$ cat config.mk
export PLATFORM = asap7
export DESIGN_NAME = controle_cronometro
export DESIGN_NICKNAME = d
export VERILOG_FILES = /design/src/rtl/controle_cronometro.sv
export SDC_FILE = /design/constraint.sdc
export NUM_CORES = 1
export LEC_CHECK = 0
export ABC_AREA = 1
export BUFFER_PORTS_ARGS = -buffer_cell BUFx2_ASAP7_75t_R
export CORE_MARGIN = 0.75
export CORE_UTILIZATION = 50
export CORNER = TC
export CTS_CLUSTER_DIAMETER = 8
export DETAILED_ROUTE_END_ITERATION = 8
export PLACE_DENSITY = 0.68
export RECOVER_POWER = 50
export SLEW_MARGIN = 5
export SYNTH_ARGS = -nofsm -noshare
export SYNTH_HDL_FRONTEND = slang
export SYNTH_SLANG_ARGS = --single-unit
$ cat constraint.sdc
# times in ps, capacitances in fF
create_clock -name clock -period 580 [get_ports clock]
set_clock_uncertainty 20 [all_clocks]
set_input_delay 29 -clock clock [delete_from_list [all_inputs] [get_ports clock]]
set_output_delay 29 -clock clock [all_outputs]
set_load 1 [all_outputs]
$ cat src/rtl/controle_cronometro.sv
// controle_cronometro: button conditioning, stopwatch control FSM and count-enable prescaler.
// Latency: a clean press is reflected on estado/level outputs/resetC DEBOUNCE_CYCLES+3 edges after first sample.
// Backpressure: none; commands are single-cycle pulses and every output is a free-running register.
//
// Ports:
//   clock, reset            - system clock, synchronous active-low reset
//   resetI/contarI/pausarI/pararI - raw asynchronous push buttons (active-high)
//   resetC                  - one-cycle clear pulse to the digit counters (held high during reset)
//   contarC/pausarC/pararC  - registered state levels (CONTANDO / PAUSADO / PARADO)
//   tick                    - one-cycle count enable, every TICK_DIV cycles while counting
//   estado                  - current FSM state
module controle_cronometro #(
    parameter int DEBOUNCE_CYCLES = 500000,
    parameter int TICK_DIV        = 50000
) (
    input  logic       clock,
    input  logic       reset,
    input  logic       resetI,
    input  logic       contarI,
    input  logic       pausarI,
    input  logic       pararI,
    output logic       resetC,
    output logic       contarC,
    output logic       pausarC,
    output logic       pararC,
    output logic       tick,
    output logic [1:0] estado
);

    localparam int DB_W = $clog2(DEBOUNCE_CYCLES);
    localparam int TK_W = $clog2(TICK_DIV);
    localparam logic [DB_W-1:0] DB_LAST = DB_W'(DEBOUNCE_CYCLES - 1);
    localparam logic [TK_W-1:0] TK_LAST = TK_W'(TICK_DIV - 1);

    // Button bit positions inside the per-button vectors.
    localparam int B_ZERO   = 0;
    localparam int B_CONTAR = 1;
    localparam int B_PAUSAR = 2;
    localparam int B_PARAR  = 3;

    typedef enum logic [1:0] {
        ZERADO   = 2'd0,
        CONTANDO = 2'd1,
        PAUSADO  = 2'd2,
        PARADO   = 2'd3
    } estado_t;

    logic [3:0]      btn_raw;
    logic [3:0]      sync1;
    logic [3:0]      sync2;
    logic [3:0]      lvl;      // debounced (accepted) level
    logic [3:0]      lvl_d;    // accepted level one cycle ago, for edge detection
    logic [3:0]      cmd;      // registered rising-edge command pulses
    logic [DB_W-1:0] db_cnt [4];

    estado_t         state;
    estado_t         state_nxt;
    logic [TK_W-1:0] presc;
    logic [TK_W-1:0] presc_nxt;
    logic            reset_nxt;
    logic            tick_nxt;

    assign btn_raw = {pararI, pausarI, contarI, resetI};
    assign estado  = state;

    // Synchroniser, debouncer and edge detector for all four buttons.
    // The command pulse is registered so the FSM sees a clean one-cycle input.
    always_ff @(posedge clock) begin
        if (!reset) begin
            sync1 <= '0;
            sync2 <= '0;
            lvl   <= '0;
            lvl_d <= '0;
            cmd   <= '0;
            for (int b = 0; b < 4; b++) begin
                db_cnt[b] <= '0;
            end
        end else begin
            sync1 <= btn_raw;
            sync2 <= sync1;
            lvl_d <= lvl;
            cmd   <= lvl & ~lvl_d;
            for (int b = 0; b < 4; b++) begin
                if (sync2[b] == lvl[b]) begin
                    db_cnt[b] <= '0;
                end else if (db_cnt[b] == DB_LAST) begin
                    // DEBOUNCE_CYCLES consecutive disagreeing samples: accept the new level.
                    lvl[b]    <= ~lvl[b];
                    db_cnt[b] <= '0;
                end else begin
                    db_cnt[b] <= db_cnt[b] + 1'b1;
                end
            end
        end
    end

    // Next-state, clear pulse and prescaler. Priority chain means lower
    // commands arriving in the same cycle are simply dropped.
    always_comb begin
        state_nxt = state;
        reset_nxt = 1'b0;
        presc_nxt = presc;
        tick_nxt  = 1'b0;

        if (cmd[B_ZERO]) begin
            state_nxt = ZERADO;
            reset_nxt = 1'b1;
        end else if (cmd[B_PARAR]) begin
            if (state == CONTANDO || state == PAUSADO) begin
                state_nxt = PARADO;
            end
        end else if (cmd[B_PAUSAR]) begin
            if (state == CONTANDO) begin
                state_nxt = PAUSADO;
            end else if (state == PAUSADO) begin
                state_nxt = CONTANDO;
            end
        end else if (cmd[B_CONTAR]) begin
            if (state == ZERADO || state == PAUSADO) begin
                state_nxt = CONTANDO;
            end
        end

        // Prescaler keeps its partial period across pause/stop so a resume
        // finishes the interrupted millisecond.
        case (state)
            CONTANDO: begin
                if (presc == TK_LAST) begin
                    presc_nxt = '0;
                    tick_nxt  = 1'b1;
                end else begin
                    presc_nxt = presc + 1'b1;
                end
            end
            ZERADO:  presc_nxt = '0;
            default: presc_nxt = presc;
        endcase
    end

    always_ff @(posedge clock) begin
        if (!reset) begin
            state   <= ZERADO;
            presc   <= '0;
            resetC  <= 1'b1;   // keep the counters cleared while in reset
            contarC <= 1'b0;
            pausarC <= 1'b0;
            pararC  <= 1'b0;
            tick    <= 1'b0;
        end else begin
            state   <= state_nxt;
            presc   <= presc_nxt;
            resetC  <= reset_nxt;
            contarC <= (state_nxt == CONTANDO);
            pausarC <= (state_nxt == PAUSADO);
            pararC  <= (state_nxt == PARADO);
            tick    <= tick_nxt;
        end
    end

endmodule

Word-level counts from Yosys, hierarchy flattened
Memory sizes are Yosys's and may differ from the RTL's.
Cells that the tools add are included.
Operators by class
  equal/unequal tests: 14
  reduce and logical (&&, ||, !) cells: 9
  bitwise operators: 22
  add/sub/neg operators: 5
  multiplexer cells: 69
Operators with widths (number)
  2-to-1 mux 19 bit: 12
  adder 19 x 1 -> 19 bit, second input constant: 4
  == test 19 bit, second input constant: 4
  2-to-1 mux 1 bit: 47
  one-hot mux 16 bit (2 select lines): 1
  adder 16 x 1 -> 16 bit, second input constant: 1
  == test 16 bit, second input constant: 1
  2-to-1 mux 16 bit: 1
  2-to-1 mux 2 bit: 8
  OR 1 bit: 12
  AND reduction 2 bit: 5
  inverter 1 bit: 8
  == test 2 bit, second input constant: 3
  AND 4 bit: 1
  == test 1 bit: 4
  == test 2 x 1 -> 1 bit, second input constant: 2
  inverter 4 bit: 1
  logical NOT 2 bit: 1
  logical OR 1 bit: 2
  nonzero test 2 bit: 1
Word-level totals
  logic and storage cells: 135
  register bits after elaboration: 43
  memories: 1
  input bits: 6
  output and inout port bits: 7
  bits in writable memories: 76
Memories
  db_cnt: words 4, bits a word 19, rd ports 4, clocked after memory_dff 0, write ports 4, line 54  | logic [DB_W-1:0] db_cnt [4];

Longest topological paths before layout
Gate-level depths: netlist (run 1).
  depth in word-level cells: 8
  gate-level depth with buffers: 10
  mapped depth without buffers: 9

Worst setup path before layout (run 1)
Ideal clock, no wire load.
  path type: register -> register
  start: mem db_cnt[0][0] (netlist name)
  end: mem db_cnt[0][11] (netlist name)
  data arrival time: 234.3 ps
  required time: 540.3 ps
  library setup time: 19.7 ps
  path slack: 306.0 ps
  buffers on the path: 1
  period minus slack after synthesis: 274.0 ps
  cell stages (with the launch flop): 7
  path through: DFFHQNx1 NOR2x2 NAND2x2 NOR3x1 AOI21x1 BUFx6f AND3x4
RTL lines (line)
  start, declared: 54

Worst setup path in the final report (run 1)
  start: reg state[1] (netlist: estado[1])
  end: reg presc[11]
On the way
  cells in the longest elaborated chain, start to end: 2
  elaborated cells between the ends (all ways): 4
  classes of those cells: eq/ne: 1; mux: 1; reduce/logical: 2
Ends and longest elaborated chain
  start, declared: line 56  | estado_t state;
  start signal, assigned: line 150  | state <= state_nxt;
  == test 2 x 1 -> 1 bit or logical NOT 2 bit (tied branches): line 126  | case (state)
  one-hot mux 16 bit (2 select lines) or nonzero test 2 bit (tied branches)
  end signal, assigned: line 151  | presc <= presc_nxt;
  end, declared: line 58  | logic [TK_W-1:0] presc;
Parallel ways exist; a longest one is shown, timed or not.
A chain may end at the register's enable or synchronous reset.

==> results.yml, run 1 <==
status:
  status: "complete, no violations"
cells_and_area:
  layout-drive-gt1-share_pct: 23.0
  nFillCells: 915
  multiInputGateArea_um2: 49.7
  regArea_um2: 34.7
  num_antenna_cells: 0
  nets: 746
  area_growth_pct: 9.53
clocking:
  cts_tree: "built"
  cts.reportedPaths.clkPinSlew_ps: 14
  clock_path_buffers: 2
  clockRootBuffer: "BUFx4"
  htree_levels: 4
  cts_num_sinks: 119
  cts_resized: 0
  cts_made_buffers: 17
  insertion_delay_ps: 84
logic_synthesis:
  ys_warn_count: 1
  syn_area_per_cell_um2: 0.128
  syn_nets: 709
  yosys_register_bits: 119
  synth_area_um2: 89.9
  syn_inst: 703
  ys_seq_area_share_pct: 38.6
  yosysUniqueCellTypes: 28
timing:
  timing.final.crit_period_ps: 376
  fmax_mhz: 2660
  rsz0062_at_grt: "false"
  fin_crit_sh_pct: 64.9
  hold_ws_ps: 1.78
  max_slew_margin_pct: 46.4
  tightestPinTransition_ps: 171
  finalSetupViolCount: 0
  final_hold_viol_count: 0
  timing.final.ws_setup_ps: 204
  drv_slew: 0
  setup-tns-final_ps: 0
placement:
  portBuffers: 12
  place_ws_ps: 237
  post-dp-hpwl_um: 918
  gp_congestion: 0.550
global_route:
  grt_start_max_net_pins: 24
  grt_pass1_wl_mm: 2.16
  grt_pass1_vias: 5209
  grt_use_total_pct: 7.23
  grt_overflow: 0
floorplan:
  die_h_um: 14.9
  die_area_um2: 222
  start_util_pct: 50.8
  rows: 49
  core_area_um2: 177
  die_w_um: 14.9
  io_pins: 13
worst_setup_path:
  crit_type: "register to register"
  cp-end-kind: "register"
  worstPathRequired_ps: 628
  path_delay_family: "simple AND/OR/NAND/NOR gates"
  cp-endpoint: "presc[11]$_SDFFE_PN0P_"
  crit_chain: "INVx1 -> NOR2x1 -> NAND2x1 -> NOR2x1 -> XOR2x2 -> NOR2x1"
  slowest_delay_ps: 90
  r2r-start: "estado[1]$_SDFF_PN0_"
  critPathArrivalTime_ps: 425
  startpoint: "estado[1]$_SDFF_PN0_"
  worst-path-stages: 6
  crit_fanout: 18
  path_buf_inv: 1
  cp-start-kind: "register"
  crit_path_top_delay_cell: "INVx1"
  r2r_slack_ps: 204
  regToRegEndpoint: "presc[11]$_SDFFE_PN0P_"
  path_common_cell: "NOR2x1"
  rr_worst_depth: 6
power:
  p_total_mw: 0.510
  p_leak_nw: 85.5
  cellPowerDensity_nw_per_um2: 5180
  vdd_drop_max_mv: 2.01
routing:
  wl_mm: 1.23
  firstDrtPassIters: 2
  drt_iter0_drc: 75
  drc: 0
  ant_nets: 0
  viasPerCell: 6.18
  dr_total_vias: 5258
  wl_per_cell_um: 1.44
hold_path:
  hold_class: "primary input to register"
flow_run:
  drv.max_cap_violation_count: 0
==> per-stage QoR <==
| stage | utilization (%) | cell area (um^2) | std cells |
|---|---|---|---|
| 3_3_place_gp | 52.2 | 92.6 | 801 |
| 6_report | 55.6 | 98.5 | 851 |
| 4_1_cts | 55.7 | 98.8 | 851 |
| 2_1_floorplan | - | 89.9 | 703 |
| 5_1_grt | 55.6 | 98.5 | 851 |
| 3_5_place_dp | 52.2 | 92.6 | 801 |
==> sequential cells by signal, indices dropped and copies added (netlist names) <==
name and flops:
resetC 1, sync1 4, cmd 4, lvl 4, contarC 1, sync2 4, pausarC 1, db_cnt 76
estado 2, presc 16, tick 1, lvl_d 4, pararC 1
==> layout make-up <==
class	count	share of cell area, %
multi-input combinational	479	50.5
clock buffer	26	4.53
clock inverter	6	0.444
sequential	119	35.2
tap	98	2.90
timing repair buffer	30	2.22
inverter	93	4.20
==> worst min path at each step <==
stage	from	end	slack (ps)	depth (start not counted)
finish	reset	lvl[1]$_SDFFE_PN0P_	2	4
floorplan	resetI	sync1[0]$_SDFF_PN0_	15	1
detailed placement	sync1[1]$_SDFF_PN0_	sync2[1]$_SDFF_PN0_	30	1
CTS	reset	lvl[1]$_SDFFE_PN0P_	0.2	4
global placement	sync1[1]$_SDFF_PN0_	sync2[1]$_SDFF_PN0_	30	1
global route	reset	lvl[1]$_SDFFE_PN0P_	2	4
==> worst reg2reg max path, stage by stage, from the launching register on <==
cell and delay, ps:
DFFHQNx1 68, INVx1 90, NOR2x1 70, NAND2x1 44, NOR2x1 27, XOR2x2 33
NOR2x1 10
==> cell usage in the layout, fill, tap and decap left out <==
master and n:
NAND2x2 1, OR4x1 3, DFFHQNx1 119, AND2x2 50
INVx1 88, AND3x4 9, XNOR2x2 5, INVx2 5
NOR2x1 113, AO21x1 17, BUFx2 33, OR3x1 10
NOR2x2 8, AND3x1 37, AND4x1 8, NAND2x1 90
OAI21x1 32, OA21x2 13, BUFx4f 4, BUFx10 18
XOR2x2 17, INVx3 6, NAND3x1 23, AO32x1 1
BUFx4 1, AND5x1 1, NOR3x1 12, OR2x2 3
AOI21x1 26
==> cell usage after synthesis <==
cell	n	area share, %
BUFx2	5	0.41
INVx1	87	4.2
AND3x1	37	3.6
AOI21x1	26	3.4
AND3x4	9	2.0
BUFx4f	1	0.13
AND4x1	8	0.91
DFFHQNx1	119	39
NAND3x1	23	4.1
BUFx6f	2	0.32
AO32x1	1	0.13
OR3x1	10	0.97
BUFx3	4	0.39
NAND2x1	87	8.5
AND2x2	50	4.9
NOR2x2	9	1.5
NAND2x2	4	0.65
XNOR2x2	5	0.89
NOR3x1	12	2.1
OR2x2	3	0.29
OAI21x1	32	4.1
OA21x2	13	1.5
OR4x1	3	0.34
AND5x1	1	0.13
INVx2	6	0.39
AO21x1	17	1.7
NOR2x1	112	11
XOR2x2	17	3.0
==> what timing repair did <==
| item | 4_1_cts | 5_1_grt |
|---|---|---|
| setup buffers | 0 | 0 |
| hold buffers | 18 | 0 |
| hold endpoints to repair | 16 | 0 |
==> cell families (layout without fill, tap and decap cells) <==
kind of cell	after synthesis	count (layout)	synth area share (%)
AO/OA/AOI/OAI	89	89	10.8
XOR/XNOR	22	22	3.92
buffers and inverters	105	155	5.87
flip-flops	119	119	38.6
AND/OR/NAND/NOR	368	368	40.8
==> power breakdown <==
part	switching, mW	internal (mW)	leakage (nW)
clock	0.0982	0.156	6.86
sequential	0.000875	0.245	26.1
combinational	0.00541	0.00414	52.6
==> metal layers <==
metal,share of wire [%],GRT usage (%),wire length [um],vias to the layer above
M7,0,0,0,-
M6,0,0,0,0
M3,49,14.6,604,127
M2,44,16.0,540,2809
M1,-,-,-,2296
M5,1.5,1.99,18,0
M4,5.1,2.57,63,26
Note: power is estimated with default switching activity, not from simulation.
==> inputs of run 2 (changes only) <==
clock period = 370 ps   (was 580 ps; I/O delays follow)
==> run 2 against run 1 <==
  * Total power is 60% higher
  * Combinational power grew 64%
  * Largest cell class unchanged
  * Hold slack improved by 2.8 ps
  * Global-route usage grew 0.17 points
  * Routed wire length up 2.3%
  * Utilization grew 0.35 points
  * Sequential share of layout area is 0.22 points lower
  * Largest power group unchanged
  * Register-to-register slack worse by 150 ps
  * Cell count grew 0.59%
  * Clock power rose by 63%
  * Fmax is 20% higher
  * Setup slack worse by 150 ps
==> results.yml, run 2 (synthesis gave the netlist of run 1 again) <==
power:
  clock_power_share_pct: 50.7
  vdd_drop_max_mv: 3.16
  p_leak_nw: 86.7
  cellPowerDensity_nw_per_um2: 8230
  seq_power_share_pct: 47.4
  p_comb_share_pct: 1.9
  p_total_mw: 0.815
  intPower_mw: 0.662
  netSwitchingFraction_pct: 18.8
  power.net_switching_mw: 0.154
routing:
  wl_per_cell_um: 1.46
  drc: 0
  viasPerCell: 6.20
  wl_mm: 1.25
  ant_nets: 0
  firstDrtPassIters: 3
  drt_iter0_drc: 94
  dr_total_vias: 5304
global_route:
  grt_pass1_vias: 5284
  grt_start_max_net_pins: 17
  grt_overflow: 0
  grt_pass1_wl_mm: 2.22
  grt_use_total_pct: 7.40
timing:
  fin_crit_sh_pct: 84.8
  hold_ws_ps: 4.56
  timing.final.crit_period_ps: 314
  final_hold_viol_count: 0
  drv_slew: 0
  tightestPinTransition_ps: 107
  max_slew_margin_pct: 66.5
  setup-tns-final_ps: 0
  rsz0062_at_grt: "false"
  fmax_mhz: 3190
  finalSetupViolCount: 0
floorplan:
  core_area_um2: 177
  die_h_um: 14.9
  io_pins: 13
  die_w_um: 14.9
  die_area_um2: 222
  rows: 49
  start_util_pct: 50.8
worst_setup_path:
  crit_type: "register to register"
  cp-start-kind: "register"
  critPathArrivalTime_ps: 361
  crit_fanout: 7
  worstPathRequired_ps: 417
  rr_worst_depth: 7
  cp-end-kind: "register"
cells_and_area:
  num_antenna_cells: 0
  reg.largest.list: "db_cnt (76), presc (16)"
  final_cell_mix: "119 x DFFHQNx1, 114 x NOR2x1, 91 x NAND2x1"
  final_cells: 856
  nets: 753
  layout-drive-gt1-share_pct: 23.4
  area_growth_pct: 10.2
  regMostFlops: "db_cnt"
  largest_reg_flops: 76
  final_common_cell: "DFFHQNx1"
clocking:
  insertion_delay_ps: 82
  cts_setup_buffers: 0
  cts_resized: 0
  cts.reportedPaths.clkPinSlew_ps: 13
  cts_made_buffers: 17
  clock_path_buffers: 2
  htree_levels: 4
  clockRootBuffer: "BUFx4"
  cts_num_sinks: 119
  cts_tree: "built"
placement:
  post-dp-hpwl_um: 942
  portBuffers: 12
  place_inst: 807
  gp_congestion: 0.543
hold_path:
  hold_class: "primary input to register"
  hold_depth: 6
flow_run:
  drv.max_cap_violation_count: 0
status:
  status: "complete, no violations"
## run 2: layout make-up
cell class / instances / area, um^2
multi-input cells: 479 / 49.6
well taps: 98 / 2.86
fillers: 925 / 78.0
flip-flops and latches: 119 / 34.7
inverters: 93 / 4.16
repair buffers: 37 / 2.74
clock buffers: 30 / 5.06
## run 2: layer usage
| metal | vias up | wire length [um] | global-route usage [%] | share of wire (%) |
|---|---|---|---|---|
| M6 | 0 | 0 | 0 | 0 |
| M2 | 2860 | 540 | 16.4 | 43 |
| M4 | 21 | 57 | 2.48 | 4.5 |
| M1 | 2308 | - | - | - |
| M5 | 0 | 16 | 1.80 | 1.3 |
| M3 | 115 | 639 | 15.2 | 51 |
| M7 | - | 0 | 0 | 0 |
## run 2: worst max-delay path, cell delays in order (launching register included)
cell      delay, ps
DFFHQNx1         67
NOR2x2           23
NAND2x1          42
NOR2x1           44
NAND2x1          34
NOR2x1           24
XOR2x2           32
NOR2x1           10
## run 2: power groups by stage
stage,clock (mW),combinational (mW),sequential (mW)
floorplan,0,0.0109,0.397
finish,0.413,0.0158,0.386
global placement,0,0.0125,0.397
CTS,0.419,0.0161,0.386
detailed placement,0,0.0127,0.397
global route,0.431,0.0167,0.386
## run 2: stage by stage
| stage | setup slack [ps] | cell area [um^2] | util [%] |
|---|---|---|---|
| after floorplan | 96.0 | 89.9 | - |
| after global placement | 79.7 | 93.1 | 52.5 |
| after detailed placement | 72.6 | 93.1 | 52.5 |
| after CTS | 72.1 | 99.5 | 56.2 |
| after global routing | 43.6 | 99.1 | 55.9 |
| final | 56.1 | 99.1 | 55.9 |
## run 2: path summary, 6_finish.rpt
kind | start | end | slack (ps)
max | presc[0]$_SDFFE_PN0P_ | presc[11]$_SDFFE_PN0P_ | 56
max reg2reg | presc[0]$_SDFFE_PN0P_ | presc[11]$_SDFFE_PN0P_ | 56
min | resetI | sync1[0]$_SDFF_PN0_ | 5
min reg2reg | sync1[0]$_SDFF_PN0_ | sync2[0]$_SDFF_PN0_ | 27
## run 2: repair_timing
item,CTS,global route
endpoints found under the hold margin,15,0
endpoints found under the setup margin,0,0
hold buffers,19,0
